===== src/rtl/slice_sched_pkg.sv =====
// Shared types and sizing helpers for the time-slice scheduler.
// Imported by the top level and by the round-robin picker.
package slice_sched_pkg;

  typedef enum logic [1:0] {
    IDLE,
    GRANT,
    GAP
  } state_e;

  localparam int DEF_N_REQ = 4;
  localparam int DEF_WIDTH = 8;

  function automatic int ptr_w(input int n);
    return (n > 1) ? $clog2(n) : 1;
  endfunction

endpackage


===== src/rtl/slice_scheduler_rr_pick.sv =====
// Combinational round-robin selector.
// Scans upward from ptr_i+1, wrapping modulo N_REQ.
module rr_pick
  import slice_sched_pkg::*;
#(
  parameter  int N_REQ = DEF_N_REQ,
  localparam int PW    = ptr_w(N_REQ)
) (
  input  logic [N_REQ-1:0] req_i,
  input  logic [PW-1:0]    ptr_i,
  output logic [N_REQ-1:0] pick_o,
  output logic [PW-1:0]    idx_o,
  output logic             any_o
);

  always_comb begin
    int j;
    logic [PW-1:0] k;
    j      = 0;
    k      = '0;
    pick_o = '0;
    idx_o  = '0;
    any_o  = 1'b0;
    for (int i = 1; i <= N_REQ; i++) begin
      j = (int'(ptr_i) + i) % N_REQ;
      k = PW'(j);
      if (!any_o && req_i[k]) begin
        any_o     = 1'b1;
        idx_o     = k;
        pick_o[k] = 1'b1;
      end
    end
  end

endmodule


===== src/rtl/slice_scheduler.sv =====
// Round-robin time-slice scheduler for a shared cycle counter.
// Grants last a quantum of enabled cycles or until the holder drops req.
module slice_scheduler
  import slice_sched_pkg::*;
#(
  parameter  int N_REQ = DEF_N_REQ,
  parameter  int WIDTH = DEF_WIDTH,
  localparam int PW    = ptr_w(N_REQ)
) (
  input  logic             clk,
  input  logic             reset,
  input  logic             enable,
  input  logic [N_REQ-1:0] req,
  input  logic [WIDTH-1:0] quantum,
  output logic [N_REQ-1:0] grant,
  output logic [PW-1:0]    grant_id,
  output logic             busy,
  output logic [WIDTH-1:0] slice_count,
  output logic             expire
);

  state_e state_q, state_d;

  logic [N_REQ-1:0] grant_q, grant_d;
  logic [PW-1:0]    id_q, id_d;
  logic [PW-1:0]    ptr_q, ptr_d;
  logic             busy_q, busy_d;
  logic             exp_q, exp_d;
  logic [WIDTH-1:0] cnt_q, cnt_d;
  logic [WIDTH-1:0] qnt_q, qnt_d;

  logic [N_REQ-1:0] pick;
  logic [PW-1:0]    pick_idx;
  logic             pick_any;
  logic             rel;
  logic             hit;
  logic [WIDTH-1:0] last;

  rr_pick #(
    .N_REQ(N_REQ)
  ) u_pick (
    .req_i (req),
    .ptr_i (ptr_q),
    .pick_o(pick),
    .idx_o (pick_idx),
    .any_o (pick_any)
  );

  // quantum 0 wraps to 2^WIDTH-1, giving a full 2^WIDTH slice
  assign last = qnt_q - WIDTH'(1);
  assign rel  = !req[id_q];
  assign hit  = enable && (cnt_q == last);

  always_ff @(posedge clk or negedge reset) begin
    if (!reset) begin
      state_q <= IDLE;
    end else begin
      state_q <= state_d;
    end
  end

  always_comb begin
    state_d = state_q;
    unique case (state_q)
      IDLE:    if (enable && pick_any) state_d = GRANT;
      GRANT:   if (rel || hit)         state_d = GAP;
      GAP:                             state_d = IDLE;
      default:                         state_d = IDLE;
    endcase
  end

  always_comb begin
    grant_d = grant_q;
    id_d    = id_q;
    ptr_d   = ptr_q;
    busy_d  = busy_q;
    exp_d   = 1'b0;
    cnt_d   = cnt_q;
    qnt_d   = qnt_q;
    unique case (state_q)
      IDLE: begin
        if (enable && pick_any) begin
          grant_d = pick;
          id_d    = pick_idx;
          busy_d  = 1'b1;
          cnt_d   = '0;
          qnt_d   = quantum;
        end
      end
      GRANT: begin
        if (enable) cnt_d = cnt_q + WIDTH'(1);
        if (rel || hit) begin
          grant_d = '0;
          busy_d  = 1'b0;
          exp_d   = !rel;
        end
      end
      GAP:     ptr_d = id_q;
      default: ;
    endcase
  end

  always_ff @(posedge clk or negedge reset) begin
    if (!reset) begin
      grant_q <= '0;
      id_q    <= '0;
      ptr_q   <= PW'(N_REQ - 1);
      busy_q  <= 1'b0;
      exp_q   <= 1'b0;
      cnt_q   <= '0;
      qnt_q   <= '0;
    end else begin
      grant_q <= grant_d;
      id_q    <= id_d;
      ptr_q   <= ptr_d;
      busy_q  <= busy_d;
      exp_q   <= exp_d;
      cnt_q   <= cnt_d;
      qnt_q   <= qnt_d;
    end
  end

  assign grant       = grant_q;
  assign grant_id    = id_q;
  assign busy        = busy_q;
  assign slice_count = cnt_q;
  assign expire      = exp_q;

endmodule


===== config.mk =====
export PLATFORM = ihp-sg13g2
export DESIGN_NAME = slice_scheduler
export DESIGN_NICKNAME = d
export VERILOG_FILES = /design/src/rtl/slice_sched_pkg.sv /design/src/rtl/slice_scheduler_rr_pick.sv /design/src/rtl/slice_scheduler.sv
export SDC_FILE = /design/constraint.sdc
export NUM_CORES = 1
export LEC_CHECK = 0
export BUFFER_PORTS_ARGS = -buffer_cell sg13g2_buf_2
export CAP_MARGIN = 20
export CORE_MARGIN = 18
export CORE_UTILIZATION = 56
export CTS_CLUSTER_SIZE = 8
export DETAILED_ROUTE_END_ITERATION = 6
export PLACE_DENSITY = 0.87
export SETUP_SLACK_MARGIN = 0.3
export SYNTH_ARGS = -nofsm -noshare
export SYNTH_HDL_FRONTEND = slang
export SYNTH_SLANG_ARGS = --single-unit

===== constraint.sdc =====
create_clock -name clk -period 1.9 [get_ports clk]
set_clock_uncertainty 0.2 [all_clocks]
set_input_delay 0.095 -clock clk [delete_from_list [all_inputs] [get_ports clk]]
set_output_delay 0.095 -clock clk [all_outputs]
set_load 0.01 [all_outputs]

==> out/metrics.json, run 1 <==
{
  "sta": {
    "fin_setup_tns_ps": 0,
    "timing.slew.headroom_pct": 86.6,
    "grt_setup_unrepaired": "false",
    "layout_worst_path_cycle_share_pct": 80.3,
    "final_max_slew_viol_count": 0,
    "report.final.setup_viol": 0,
    "finalCriticalPeriod_ps": 1530,
    "drv_fanout": 0,
    "finalHoldViolCount": 0,
    "clock.fmax_ghz": 0.656,
    "max_slew.worst_pin.slew_ps": 337
  },
  "placement": {
    "globalplace.congestion": 0.513,
    "half_perimeter_wire_length_after_detailed_placement_um": 4390,
    "port-buffer-count": 30
  },
  "layout": {
    "commonest_cells_after_routing_fill_and_taps_aside": "sg13g2_buf_2 (33), sg13g2_dfrbpq_1 (26)",
    "commonest_non_fill_non_tap_cell_in_the_layout": "sg13g2_buf_2",
    "final_layout_size_suffix_gt1_share_pct": 20.5,
    "antennaDiodeCount": 0,
    "layout.area.seq_um2": 1380,
    "multi_input_gate_area_um2": 1570,
    "layout.filler_cells": 258,
    "num-nets-final": 251,
    "synthToLayoutAreaGrowth_pct": 18.9
  },
  "logic_synthesis": {
    "ys_seq_elements": 28,
    "yosys-top-cells-area": "sg13g2_dfrbpq_1 (45%), sg13g2_mux2_1 (7.7%), sg13g2_a221oi_1 (4.3%)",
    "synth-main-ff-cell": "sg13g2_dfrbpq_1",
    "synthSimpleGateAreaFrac_pct": 20.2,
    "yosys_warnings": 1,
    "synth.area.mux_share_pct": 10.9,
    "synth_fp_nets": 193,
    "post_synth_xor_area_fraction_pct": 3.80,
    "yosysTopAreaCell": "sg13g2_dfrbpq_1",
    "synth_comb_area_leader": "simple AND/OR/NAND/NOR gates",
    "synth_compound_gate_area_share_pct": 16.4,
    "synth.cell_area_um2": 3060,
    "yosysSeqAreaShare_pct": 44.8,
    "synth_cells": 178,
    "ys_types": 33,
    "yosys.area.top_type_share_pct": 44.8,
    "post_synth.cell_area_avg_um2": 17.2
  },
  "drt": {
    "viasPerCell": 6.48,
    "route.detailed.wl_per_inst_um": 24.8,
    "route.final.wire_length_um": 5800,
    "route.vias.total": 1517,
    "wl_metal4_um": 221,
    "detail_route.wirelength.metal2_um": 2990,
    "detail_route.drc_violations": 0,
    "detail_route_metal3_wl_um": 2600,
    "final_antenna_net_count": 0,
    "detail_route.iter0.violations": 157,
    "drt_pre_antenna_iters": 4
  },
  "grt": {
    "globalRouteTotalUtil_pct": 6.89,
    "gr-total-overflow": 0,
    "grt_first_pass_wirelength_um": 9370,
    "grt_max_degree": 9,
    "initial_antenna_violation_count": 0,
    "vias_in_the_first_global_route": 1478
  },
  "cts": {
    "ctsHtreeMaxLevel": 2,
    "clock_tree.root_cell": "sg13g2_buf_4",
    "cts_tree": "built",
    "numClockSinks": 28,
    "path_clk_slew_ps": 50,
    "max-clock-path-buffers": 2,
    "clk-insertion-delay-late_ps": 200,
    "numCtsBuffers": 5
  },
  "flow_run": {
    "drv_cap": 0
  },
  "pwr": {
    "power.leakage_nw": 123,
    "power_density_nw_per_um2": 625,
    "total_power_w": 0.00227,
    "vdd.ir_drop.worst_v": 0.00361
  },
  "critical_path": {
    "critPathMaxStageDelay_ps": 270,
    "crit_path_max_fanout": 7,
    "critical_path_class": "flip-flop to flip-flop",
    "timing.critical_path.to_type": "flip-flop",
    "slowest_stage": "sg13g2_mux2_2",
    "cp-start-kind": "flip-flop",
    "worst-endpoint-required_ps": 1780,
    "critical_path_arrival_ps": 1410,
    "critical_path.cell_chain": "or3_1 -> nor4_2 -> mux2_2 -> buf_1 -> a21oi_1 -> a21o_1"
  },
  "floorplanning": {
    "floorplan.initialDensity_pct": 58.0,
    "design.die.area_um2": 12100,
    "std_cell_rows": 19,
    "die-height_um": 110,
    "width_of_the_die_um": 110,
    "well_tap_count": 0,
    "io_pins": 31,
    "area_of_the_core_um2": 5270
  },
  "outcome": {
    "run_status": "completed"
  },
  "hold_path": {
    "timing.hold.worst.class": "primary input to flip-flop"
  }
}
==> state kept, by name, indices dropped and copies added (netlist names) <==
register,cells
busy,1
expire,1
grant,4
grant_id,2
ptr_q,2
qnt_q,8
slice_count,8
state_q,2
==> where the power goes <==
group	switching, W	internal (W)
Clock	0.000118	0.0000974
Sequential	0.000165	0.00110
Combinational	0.000376	0.000414
==> metal layers <==
layer   vias to the layer above  global-route usage (%)
Metal3                       43                    10.4
Metal2                      680                    18.1
Metal5                        -                       0
Metal1                      792                       -
Metal4                        2                       0
==> path summary, 6_finish.rpt <==
check	cells past startpoint	to	startpoint	slack, ps
setup reg to reg	6	state_q[1]	qnt_q[1]	370
hold reg to reg	2	ptr_q[0]	ptr_q[0]	120
setup / recovery	6	state_q[1]	qnt_q[1]	370
hold / removal	4	slice_count[0]	enable	20
min in group asynchronous	2	busy	reset	290
max in group asynchronous	4	slice_count[5]	reset	750
==> synthesized netlist by cell type (3+ instances only) <==
| cell | count |
|---|---|
| sg13g2_xnor2_1 | 3 |
| sg13g2_a22oi_1 | 10 |
| sg13g2_o21ai_1 | 13 |
| sg13g2_mux2_1 | 13 |
| sg13g2_a21oi_1 | 9 |
| sg13g2_and4_1 | 3 |
| sg13g2_dfrbpq_1 | 28 |
| sg13g2_or2_1 | 3 |
| sg13g2_nor2_1 | 13 |
| sg13g2_inv_1 | 11 |
| sg13g2_and2_1 | 4 |
| sg13g2_nand3b_1 | 3 |
| sg13g2_nand3_1 | 4 |
| sg13g2_mux2_2 | 3 |
| sg13g2_nand2_1 | 12 |
| sg13g2_a21o_1 | 5 |
| sg13g2_nor3_1 | 4 |
| sg13g2_xor2_1 | 5 |
| sg13g2_nor2b_1 | 4 |
| sg13g2_a221oi_1 | 9 |
==> through the flow <==
| stage | hold WS, ps | worst slack, ps | utilization, % | instance area (um^2) | instances |
|---|---|---|---|---|---|
| 2_1_floorplan | -7.99 | 562 | - | 3060 | 178 |
| 3_3_place_gp | 87.8 | 445 | 63.7 | 3360 | 214 |
| 3_5_place_dp | 88.7 | 382 | 63.7 | 3360 | 214 |
| 4_1_cts | 18.4 | 359 | 67.8 | 3580 | 228 |
| 5_1_grt | 24.9 | 287 | 68.9 | 3640 | 234 |
| 6_report | 22.2 | 375 | 68.9 | 3640 | 234 |
==> repair_timing <==
action	CTS	global route
endpoints found under the hold margin	13	1
endpoints found under the setup margin	0	2
gates resized for setup	0	2
hold buffers	9	1
setup buffers	0	5
==> layout make-up <==
cell class,instances,share of cell area (%)
Sequential cell,28,37.8
Clock buffer,5,2.00
Inverter,11,1.65
Multi-Input combinational cell,134,43.2
Timing Repair Buffer,56,15.3
==> critical path, delay by kind of cell (launching register included) <==
kind	cells	cell delay, ps
mux	1	270
buf+inv	1	90
compound gates	2	230
simple gates	2	400
flops	1	220
==> cells by family after synthesis <==
logic type,count (synthesis)
buffers and inverters,16
muxes,17
DFF,28
xor gates and xnor gates,8
and+or+nand+nor,63
AOI/OAI and AO/OA,46
Power figures use the tool's default switching activity.
==> run 2: changes to the inputs <==
--- a/config.mk
+++ b/config.mk
@@ -5,13 +5,14 @@
 export SDC_FILE = /design/constraint.sdc
 export NUM_CORES = 1
 export LEC_CHECK = 0
+export ABC_AREA = 1
 export BUFFER_PORTS_ARGS = -buffer_cell sg13g2_buf_2
 export CAP_MARGIN = 20
 export CORE_MARGIN = 18
-export CORE_UTILIZATION = 56
+export CORE_UTILIZATION = 51
 export CTS_CLUSTER_SIZE = 8
 export DETAILED_ROUTE_END_ITERATION = 6
-export PLACE_DENSITY = 0.87
+export PLACE_DENSITY = 0.83
 export SETUP_SLACK_MARGIN = 0.3
 export SYNTH_ARGS = -nofsm -noshare
 export SYNTH_HDL_FRONTEND = slang
==> constraint.sdc (replaced) <==
create_clock -name clk -period 1.4 [get_ports clk]
set_clock_uncertainty 0.2 [all_clocks]
set_input_delay 0.07 -clock clk [delete_from_list [all_inputs] [get_ports clk]]
set_output_delay 0.07 -clock clk [all_outputs]
set_load 0.01 [all_outputs]
==> run 2 against run 1 <==
  * The run now ends with negative hold slack, negative setup slack unresolved
  * First-iteration DRC count shrank 19%
  * Sequential share of layout area shrank 6.7 points
  * Synthesized cell count is 31% higher
  * Area after synthesis up 1.8%
  * Clock-buffer cell count up 1
==> out/metrics.json, run 2 <==
{
  "logic_synthesis": {
    "yosysSeqAreaShare": {"value": 44.1, "unit": "%", "change": "was 44.8%"},
    "synthMostInstantiatedCell": {"value": "sg13g2_nand2_1", "change": "was sg13g2_dfrbpq_1"},
    "ys_seq_elements": {"value": 28, "change": "unchanged"},
    "synth_fp_nets": {"value": 248, "change": "was 193"},
    "synth-main-ff-cell": {"value": "sg13g2_dfrbpq_1", "change": "unchanged"},
    "netlist_top_cells_count": {"value": "sg13g2_nand2_1 (68), sg13g2_dfrbpq_1 (28), sg13g2_inv_1 (27), sg13g2_o21ai_1 (19), sg13g2_nor2_1 (15)", "change": "was sg13g2_dfrbpq_1 (28), sg13g2_mux2_1 (13), sg13g2_nor2_1 (13), sg13g2_o21ai_1 (13), sg13g2_nand2_1 (12)"},
    "yosys.area.top_type_share": {"value": 44.1, "unit": "%", "change": "was 44.8%"},
    "synth.cell_area": {"value": 3110, "unit": "um^2", "change": "was 3060 um^2"},
    "yosysTopAreaCell": {"value": "sg13g2_dfrbpq_1", "change": "unchanged"},
    "ys_types": {"value": 26, "change": "was 33"},
    "post_synth.cell_area_avg": {"value": 13.4, "unit": "um^2", "change": "was 17.2 um^2"},
    "yosys_warnings": {"value": 1, "change": "unchanged"},
    "synth_cells": {"value": 233, "change": "was 178"},
    "yosys-top-cells-area": {"value": "sg13g2_dfrbpq_1 (44%), sg13g2_nand2_1 (16%), sg13g2_o21ai_1 (5.5%)", "change": "was sg13g2_dfrbpq_1 (45%), sg13g2_mux2_1 (7.7%), sg13g2_a221oi_1 (4.3%)"}
  },
  "placement": {
    "dpl.cell_count": {"value": 292, "change": "was 214"},
    "pre_cts_ws": {"value": -87.4, "unit": "ps", "change": "was 382 ps"},
    "globalplace.congestion": {"value": 0.473, "change": "was 0.513"},
    "half_perimeter_wire_length_after_detailed_placement": {"value": 4690, "unit": "um", "change": "was 4390 um"},
    "port-buffer-count": {"value": 30, "change": "unchanged"}
  },
  "cts": {
    "ctsHtreeMaxLevel": {"value": 2, "change": "unchanged"},
    "path_clk_slew": {"value": 50, "unit": "ps", "change": "about the same"},
    "clock_tree.root_cell": {"value": "sg13g2_buf_4", "change": "unchanged"},
    "postCtsHoldBufs": {"value": 10, "change": "was 9"},
    "max-clock-path-buffers": {"value": 2, "change": "unchanged"},
    "numClockSinks": {"value": 28, "change": "unchanged"},
    "cts_tree": {"value": "built", "change": "unchanged"},
    "clk-insertion-delay-late": {"value": 200, "unit": "ps", "change": "about the same"},
    "numCtsBuffers": {"value": 5, "change": "unchanged"}
  },
  "critical_path": {
    "critPathMaxStageDelay": {"value": 200, "unit": "ps", "change": "was 270 ps"},
    "slowest_stage": {"value": "sg13g2_dfrbpq_2", "change": "was sg13g2_mux2_2"},
    "timing.critical_path.to_type": {"value": "flip-flop", "change": "unchanged"},
    "critical_path_class": {"value": "flip-flop to flip-flop", "change": "unchanged"},
    "cp-start-kind": {"value": "flip-flop", "change": "unchanged"},
    "critical_path_arrival": {"value": 1460, "unit": "ps", "change": "was 1410 ps"},
    "crit_path_max_fanout": {"value": 5, "change": "was 7"},
    "worst-endpoint-required": {"value": 1280, "unit": "ps", "change": "was 1780 ps"},
    "crit_path_frequent_cell": "sg13g2_nand2_1",
    "critical_path.cell_chain": {"value": "nor2_2 -> nand3_1 -> buf_1 -> nand2_1 -> nand2_1 -> xnor2_1 -> nor2_1 -> nand3_1 -> nand2_2 -> nand2_2 -> nand2_1 -> nand2_1", "change": "was or3_1 -> nor4_2 -> mux2_2 -> buf_1 -> a21oi_1 -> a21o_1"}
  },
  "floorplanning": {
    "area_of_the_core": {"value": 5880, "unit": "um^2", "change": "was 5270 um^2"},
    "std_cell_rows": {"value": 20, "change": "was 19"},
    "width_of_the_die": {"value": 114, "unit": "um", "change": "was 110 um"},
    "die-height": {"value": 114, "unit": "um", "change": "was 110 um"},
    "io_pins": {"value": 31, "change": "unchanged"},
    "design.die.area": {"value": 13000, "unit": "um^2", "change": "was 12,100 um^2"},
    "well_tap_count": {"value": 0, "change": "unchanged"},
    "floorplan.initialDensity": {"value": 53.0, "unit": "%", "change": "was 58.0%"}
  },
  "pwr": {
    "seq_power_share": {"value": 42.1, "unit": "%", "change": "was 55.8%"},
    "p_switching": {"value": 0.00135, "unit": "W", "change": "was 0.000659 W"},
    "power.leakage": {"value": 135, "unit": "nW", "change": "was 123 nW"},
    "power_density": {"value": 882, "unit": "nW/um^2", "change": "was 625 nW/um^2"},
    "comb_power_share": {"value": 50.3, "unit": "%", "change": "was 34.8%"},
    "cellInternalPower": {"value": 0.00255, "unit": "W", "change": "was 0.00161 W"},
    "clock_power_share": {"value": 7.6, "unit": "%", "change": "was 9.5%"},
    "vdd.ir_drop.worst": {"value": 0.00970, "unit": "V", "change": "was 0.00361 V"},
    "power_switching_share": {"value": 34.6, "unit": "%", "change": "was 29.0%"}
  },
  "sta": {
    "clock.fmax": {"value": 0.630, "unit": "GHz", "change": "was 0.656 GHz"},
    "report.final.setup_viol": {"value": 26, "change": "was 0"},
    "final_max_slew_viol_count": {"value": 0, "change": "unchanged"},
    "grt_setup_unrepaired": {"value": "true", "change": "was false"},
    "drv_fanout": {"value": 0, "change": "unchanged"},
    "finalCriticalPeriod": {"value": 1590, "unit": "ps", "change": "was 1530 ps"},
    "layout_worst_path_cycle_share": {"value": 113, "unit": "%", "change": "was 80.3%"},
    "timing.hold.ws": {"value": -63.7, "unit": "ps", "change": "was 22.2 ps"},
    "fin_setup_tns": {"value": -3100, "unit": "ps", "change": "was 0 ps"},
    "max_slew.worst_pin.slew": {"value": 216, "unit": "ps", "change": "was 337 ps"},
    "timing.slew.headroom": {"value": 91.4, "unit": "%", "change": "was 86.6%"},
    "finalHoldViolCount": {"value": 1, "change": "was 0"},
    "timing.final.ws_setup": {"value": -188, "unit": "ps", "change": "was 375 ps"}
  },
  "grt": {
    "grt_max_degree": {"value": 9, "change": "unchanged"},
    "grt_first_pass_wirelength": {"value": 10500, "unit": "um", "change": "was 9370 um"},
    "vias_in_the_first_global_route": {"value": 1822, "change": "was 1,478"},
    "gr-total-overflow": {"value": 0, "change": "unchanged"},
    "globalRouteTotalUtil": {"value": 7.07, "unit": "%", "change": "was 6.89%"},
    "initial_antenna_violation_count": {"value": 0, "change": "unchanged"}
  },
  "flow_run": {
    "drv_cap": {"value": 0, "change": "unchanged"}
  },
  "layout": {
    "fin_util": {"value": 75.4, "unit": "%", "change": "was 68.9%"},
    "commonest_non_fill_non_tap_cell_in_the_layout": {"value": "sg13g2_buf_1", "change": "was sg13g2_buf_2"},
    "num-nets-final": {"value": 354, "change": "was 251"},
    "commonest_cells_after_routing_fill_and_taps_aside": {"value": "sg13g2_buf_1 (47), sg13g2_nand2_1 (46), sg13g2_buf_2 (37)", "change": "was sg13g2_buf_2 (33), sg13g2_dfrbpq_1 (26)"},
    "antennaDiodeCount": {"value": 0, "change": "unchanged"},
    "multi_input_gate_area": {"value": 1710, "unit": "um^2", "change": "was 1570 um^2"},
    "layout.area.seq": {"value": 1380, "unit": "um^2", "change": "about the same"},
    "synthToLayoutAreaGrowth": {"value": 42.3, "unit": "%", "change": "was 18.9%"},
    "layout.filler_cells": {"value": 220, "change": "was 258"},
    "finalNonFillerCells": {"value": 338, "change": "was 234"},
    "final_layout_size_suffix_gt1_share": {"value": 33.4, "unit": "%", "change": "was 20.5%"}
  },
  "hold_path": {
    "timing.hold.worst.class": {"value": "primary input to flip-flop", "change": "unchanged"}
  },
  "drt": {
    "wl_metal4": {"value": 675, "unit": "um", "change": "was 221 um"},
    "route.final.wire_length": {"value": 7750, "unit": "um", "change": "was 5800 um"},
    "detail_route_metal3_wl": {"value": 3040, "unit": "um", "change": "was 2600 um"},
    "detail_route.wirelength.metal2": {"value": 4030, "unit": "um", "change": "was 2990 um"},
    "drt_pre_antenna_iters": {"value": 4, "change": "unchanged"},
    "route.vias.total": {"value": 2060, "change": "was 1,517"},
    "final_antenna_net_count": {"value": 0, "change": "unchanged"},
    "detail_route.iter0.violations": {"value": 127, "change": "was 157"},
    "detail_route.drc_violations": {"value": 0, "change": "unchanged"},
    "route.detailed.wl_per_inst": {"value": 22.9, "unit": "um", "change": "was 24.8 um"},
    "viasPerCell": {"value": 6.09, "change": "was 6.48"}
  },
  "outcome": {
    "violations_in_the_final_reports": "negative hold slack, negative setup slack",
    "run_status": {"value": "finished, violations left", "change": "was completed"}
  }
}
==> run 2: cell types whose count changed in the layout (fill, tap and decap cells not counted), moves of 9 or more <==
cell,previous run,this run
sg13g2_nand2_2,0,26
sg13g2_mux2_1,13,3
sg13g2_inv_1,11,23
sg13g2_buf_1,13,47
sg13g2_a221oi_1,9,0
sg13g2_nand2_1,12,46
sg13g2_nand3_1,4,14
==> run 2: worst paths after layout <==
path	startpoint	slack, ps	cells after the start	end
max	qnt_q[1]	-190	12	grant[0]
min	enable	-60	3	slice_count[0]
max reg2reg	qnt_q[1]	-190	12	grant[0]
min reg2reg	grant[2]	90	2	grant[2]
max in group asynchronous	reset	420	3	grant[1]
min in group asynchronous	reset	280	2	slice_count[4]
==> run 2: cells by family (layout without fill, tap and decap cells) <==
family | after synthesis | count (layout) | share of synthesized area, %
compound gates | 35 | 35 | 10.6
xor+xnor | 7 | 7 | 3.26
buf+inv | 31 | 136 | 6.59
flops | 28 | 28 | 44.1
mux | 3 | 3 | 1.75
simple gates | 129 | 129 | 33.7
==> run 2: layer usage <==
layer,vias to the layer above,track usage [%],share of wire (%)
Metal1,986,-,-
Metal2,951,18.9,52
Metal3,123,10.4,39
Metal4,0,0,8.7
Metal5,-,0,0
==> run 2: area by class of cell <==
class,count,share of cell area [%]
clock buffers,6,1.80
flip-flops and latches,28,31.2
inverters,28,3.97
repair buffers,102,24.4
multi-input cells,174,38.7
==> run 2: what timing repair did <==
item / CTS / global route
endpoints found under the setup margin: 26 / 26
setup buffers: 15 / 15
resized for setup: 23 / 40
hold endpoints to repair: 14 / 1
pin swaps: 6 / 13
==> run 2: stage by stage <==
step	total power [W]	area [um^2]
floorplan	0.00256	3160
global placement	0.00293	3620
detailed placement	0.00299	3620
CTS	0.00351	4120
global route	0.00413	4430
finish	0.00391	4430
==> run 2: power groups by stage <==
stage | Sequential [W] | Clock, W | Combinational, W
2_1_floorplan | 0.00164 | 0 | 0.000927
3_3_place_gp | 0.00163 | 0 | 0.00130
3_5_place_dp | 0.00164 | 0 | 0.00134
4_1_cts | 0.00162 | 0.000301 | 0.00159
5_1_grt | 0.00167 | 0.000327 | 0.00213
6_report | 0.00165 | 0.000297 | 0.00196
==> run 2: worst max-delay path: cells and delay by family (launching register included) <==
kind	cells	cell delay, ps
AND/OR/NAND/NOR	10	850
flip-flops	1	200
XOR/XNOR	1	110
buffers and inverters	1	120
==> run 3: changes to the inputs <==
--- a/config.mk
+++ b/config.mk
@@ -8,11 +8,13 @@
 export ABC_AREA = 1
 export BUFFER_PORTS_ARGS = -buffer_cell sg13g2_buf_2
 export CAP_MARGIN = 20
+export CELL_PAD_IN_SITES_DETAIL_PLACEMENT = 1
+export CELL_PAD_IN_SITES_GLOBAL_PLACEMENT = 2
 export CORE_MARGIN = 18
-export CORE_UTILIZATION = 51
+export CORE_UTILIZATION = 32
 export CTS_CLUSTER_SIZE = 8
 export DETAILED_ROUTE_END_ITERATION = 6
-export PLACE_DENSITY = 0.83
+export PLACE_DENSITY = 0.84
 export SETUP_SLACK_MARGIN = 0.3
 export SYNTH_ARGS = -nofsm -noshare
 export SYNTH_HDL_FRONTEND = slang
==> run 3 against run 2 <==
  * The run still ends with negative hold slack, negative setup slack unresolved
  * Worst setup slack gained 92 ps
  * Clock-buffer cell count stayed put
  * Sequential share of layout area grew 0.71 points
  * Sequential cell count is the same
  * Combinational power fell by 9%
  * Worst hold slack better by 19 ps
  * Via count is 10% lower
  * Clock power increased by 7.1%
  * Power decreased by 4.2%
  * Register-to-register slack better by 90 ps
  * Routed wire length shrank 3.0%
  * Critical path type unchanged
  * Largest cell class unchanged
  * Highest routed layer is now Metal5
==> out/metrics.json, run 3 (same netlist as run 2, synthesis figures left out) <==
{
  "critical_path": {
    "timing.critical_path.buf_inv": {"value": 1, "change": "unchanged"},
    "cp-start-kind": {"value": "flip-flop", "change": "unchanged"},
    "slowest_stage": {"value": "sg13g2_dfrbpq_2", "change": "unchanged"},
    "critical_path_arrival": {"value": 1380, "unit": "ps", "change": "was 1460 ps"},
    "ff2ff_setup_slack": {"value": -100, "unit": "ps", "change": "was -190 ps"},
    "critical_path.cell_chain": {"value": "nor2_2 -> nand3_1 -> buf_1 -> nand2_2 -> xnor2_1 -> nand2_1 -> nor2b_1 -> nand3_1 -> nand2_2 -> nand2_2 -> nand2_1 -> nand2_1", "change": "was nor2_2 -> nand3_1 -> buf_1 -> nand2_1 -> nand2_1 -> xnor2_1 -> nor2_1 -> nand3_1 -> nand2_2 -> nand2_2 -> nand2_1 -> nand2_1"},
    "regToRegStartpoint": {"value": "qnt_q[1]", "change": "unchanged"},
    "timing.critical_path.max_delay_family": {"value": "simple AND/OR/NAND/NOR gates", "change": "unchanged"},
    "critPathMaxStageDelay": {"value": 190, "unit": "ps", "change": "was 200 ps"},
    "worst-endpoint-required": {"value": 1280, "unit": "ps", "change": "about the same"},
    "critical_path_class": {"value": "flip-flop to flip-flop", "change": "unchanged"},
    "timing.critical_path.to_type": {"value": "flip-flop", "change": "unchanged"},
    "crit_path_max_fanout": {"value": 5, "change": "unchanged"},
    "critical_path.reg2reg.endpoint": {"value": "grant[3]", "change": "was grant[0]"},
    "reg2regPathDepth": {"value": 12, "change": "unchanged"}
  },
  "pwr": {
    "power.leakage": {"value": 298, "unit": "nW", "change": "was 135 nW"},
    "vdd.ir_drop.worst": {"value": 0.0119, "unit": "V", "change": "was 0.00970 V"},
    "power_density": {"value": 863, "unit": "nW/um^2", "change": "was 882 nW/um^2"},
    "total_power": {"value": 0.00374, "unit": "W", "change": "was 0.00391 W"}
  },
  "layout": {
    "layout.filler_cells": {"value": 697, "change": "was 220"},
    "multi_input_gate_area": {"value": 1660, "unit": "um^2", "change": "was 1710 um^2"},
    "synthToLayoutAreaGrowth": {"value": 39.3, "unit": "%", "change": "was 42.3%"},
    "final_layout_size_suffix_gt1_share": {"value": 29.5, "unit": "%", "change": "was 33.4%"},
    "commonest_non_fill_non_tap_cell_in_the_layout": {"value": "sg13g2_buf_1", "change": "unchanged"},
    "num-nets-final": {"value": 358, "change": "was 354"},
    "layout.area.seq": {"value": 1380, "unit": "um^2", "change": "about the same"},
    "commonest_cells_after_routing_fill_and_taps_aside": {"value": "sg13g2_buf_1 (52), sg13g2_nand2_1 (49), sg13g2_buf_2 (40)", "change": "was sg13g2_buf_1 (47), sg13g2_nand2_1 (46), sg13g2_buf_2 (37)"},
    "finalNonFillerCells": {"value": 342, "change": "was 338"},
    "fin_util": {"value": 46.7, "unit": "%", "change": "was 75.4%"},
    "antennaDiodeCount": {"value": 0, "change": "unchanged"}
  },
  "drt": {
    "route.detailed.wl_per_inst": {"value": 22.0, "unit": "um", "change": "was 22.9 um"},
    "detail_route.wirelength.metal2": {"value": 4320, "unit": "um", "change": "was 4030 um"},
    "detail_route.drc_violations": {"value": 0, "change": "unchanged"},
    "route.vias.total": {"value": 1852, "change": "was 2,060"},
    "detail_route_metal3_wl": {"value": 3040, "unit": "um", "change": "about the same"},
    "top_layer": {"value": "Metal5", "change": "was Metal4"},
    "final_antenna_net_count": {"value": 0, "change": "unchanged"},
    "wl_metal4": {"value": 138, "unit": "um", "change": "was 675 um"},
    "viasPerCell": {"value": 5.42, "change": "was 6.09"},
    "drt_pre_antenna_iters": {"value": 4, "change": "unchanged"},
    "detail_route.iter0.violations": {"value": 124, "change": "was 127"},
    "route.final.wire_length": {"value": 7520, "unit": "um", "change": "was 7750 um"}
  },
  "sta": {
    "clock.fmax": {"value": 0.669, "unit": "GHz", "change": "was 0.630 GHz"},
    "fin_setup_tns": {"value": -1410, "unit": "ps", "change": "was -3100 ps"},
    "final_max_slew_viol_count": {"value": 0, "change": "unchanged"},
    "finalCriticalPeriod": {"value": 1500, "unit": "ps", "change": "was 1590 ps"},
    "grt_setup_unrepaired": {"value": "true", "change": "unchanged"},
    "layout_worst_path_cycle_share": {"value": 107, "unit": "%", "change": "was 113%"},
    "finalHoldViolCount": {"value": 1, "change": "unchanged"},
    "max_slew.worst_pin.slew": {"value": 240, "unit": "ps", "change": "was 216 ps"},
    "timing.slew.headroom": {"value": 90.4, "unit": "%", "change": "was 91.4%"},
    "drv_fanout": {"value": 0, "change": "unchanged"},
    "report.final.setup_viol": {"value": 25, "change": "was 26"},
    "timing.hold.ws": {"value": -44.4, "unit": "ps", "change": "was -63.7 ps"},
    "timing.final.ws_setup": {"value": -95.6, "unit": "ps", "change": "was -188 ps"}
  },
  "cts": {
    "clock_tree.root_cell": {"value": "sg13g2_buf_4", "change": "unchanged"},
    "numClockSinks": {"value": 28, "change": "unchanged"},
    "cts_tree": {"value": "built", "change": "unchanged"},
    "postCtsHoldBufs": {"value": 9, "change": "was 10"},
    "path_clk_slew": {"value": 50, "unit": "ps", "change": "about the same"},
    "numCtsBuffers": {"value": 5, "change": "unchanged"},
    "max-clock-path-buffers": {"value": 2, "change": "unchanged"},
    "clk-insertion-delay-late": {"value": 200, "unit": "ps", "change": "about the same"},
    "ctsHtreeMaxLevel": {"value": 2, "change": "unchanged"}
  },
  "flow_run": {
    "drv_cap": {"value": 0, "change": "unchanged"}
  },
  "grt": {
    "vias_in_the_first_global_route": {"value": 1980, "change": "was 1,822"},
    "initial_antenna_violation_count": {"value": 0, "change": "unchanged"},
    "globalRouteTotalUtil": {"value": 5.90, "unit": "%", "change": "was 7.07%"},
    "grt_max_degree": {"value": 9, "change": "unchanged"},
    "gr-total-overflow": {"value": 0, "change": "unchanged"},
    "grt_first_pass_wirelength": {"value": 12200, "unit": "um", "change": "was 10,500 um"}
  },
  "hold_path": {
    "timing.hold.worst_path_depth": {"value": 3, "change": "unchanged"},
    "min_delay_worst_endpoint": {"value": "slice_count[0]", "change": "unchanged"},
    "timing.hold.worst.class": {"value": "primary input to flip-flop", "change": "unchanged"},
    "hold_path_startpoint": {"value": "enable", "change": "unchanged"}
  },
  "floorplanning": {
    "die-height": {"value": 135, "unit": "um", "change": "was 114 um"},
    "width_of_the_die": {"value": 135, "unit": "um", "change": "was 114 um"},
    "design.die.area": {"value": 18100, "unit": "um^2", "change": "was 13,000 um^2"},
    "io_pins": {"value": 31, "change": "unchanged"},
    "std_cell_rows": {"value": 25, "change": "was 20"},
    "well_tap_count": {"value": 0, "change": "unchanged"},
    "area_of_the_core": {"value": 9300, "unit": "um^2", "change": "was 5880 um^2"},
    "floorplan.initialDensity": {"value": 33.5, "unit": "%", "change": "was 53.0%"}
  },
  "outcome": {
    "run_status": {"value": "finished, violations left", "change": "unchanged"},
    "violations_in_the_final_reports": {"value": "negative hold slack, negative setup slack", "change": "unchanged"}
  },
  "placement": {
    "dpl.cell_count": {"value": 298, "change": "was 292"},
    "port-buffer-count": {"value": 30, "change": "unchanged"},
    "globalplace.congestion": {"value": 0.465, "change": "was 0.473"},
    "half_perimeter_wire_length_after_detailed_placement": {"value": 5420, "unit": "um", "change": "was 4690 um"}
  }
}
-- run 3: changes by cell type in the layout (fill, tap and decap cells not counted), moves of 2 or more --
cell            change
sg13g2_a21oi_2      -3
sg13g2_nor3_1       +2
sg13g2_nand2_1      +3
sg13g2_buf_2        +3
sg13g2_nor3_2       -2
sg13g2_a21oi_1      +3
sg13g2_nand2_2      -3
sg13g2_buf_1        +5
-- run 3: power by group --
part	total [W]	switching [W]	internal (W)
combinational	0.00179	0.000925	0.000860
clock	0.000318	0.000177	0.000141
sequential	0.00164	0.000155	0.00148
total	0.00374	0.00126	0.00248
-- run 3: what timing repair did --
item                                   4_1_cts  5_1_grt
setup endpoints to repair                   26       26
pin swaps                                   11        7
setup buffers                               21        8
gates resized for setup                     33       17
endpoints found under the hold margin       14        1
cloned                                       0        0
-- run 3: final cells by class --
class                   count  share of cell area (%)
multi-input cells         174                    38.2
repair buffers            106                    24.0
clock buffers               6                    1.84
flip-flops and latches     28                    31.9
inverters                  28                    4.02
-- run 3: how the worst max path moves through the flow --
stage               cells past startpoint       end  slack [ps]      from
CTS                                    12  grant[1]        -100  qnt_q[1]
global route                           12  grant[1]        -240  qnt_q[1]
floorplan                              12  grant[2]          50  qnt_q[1]
finish                                 12  grant[3]        -100  qnt_q[1]
global placement                       12      busy         -70  qnt_q[0]
detailed placement                     12  grant[2]        -110  qnt_q[0]
-- run 3: routing by layer --
metal / up-vias / GRT usage [%]
Metal5: - / 0
Metal1: 986 / -
Metal3: 27 / 8.79
Metal4: 2 / 0
Metal2: 837 / 15.6
-- run 3: stage by stage --
step,cell area [um^2],setup slack (ps)
after floorplan,3160,47.9
after global placement,3670,-71.0
after detailed placement,3670,-106
after CTS,4220,-102
after global routing,4340,-243
final,4340,-95.6
-- run 3: worst register-to-register path, stage delays in order (launching register included) --
cell	delay, ps
sg13g2_dfrbpq_2	190
sg13g2_nor2_2	80
sg13g2_nand3_1	160
sg13g2_buf_1	110
sg13g2_nand2_2	40
sg13g2_xnor2_1	80
sg13g2_nand2_1	80
sg13g2_nor2b_1	60
sg13g2_nand3_1	120
sg13g2_nand2_2	70
sg13g2_nand2_2	100
sg13g2_nand2_1	60
sg13g2_nand2_1	40
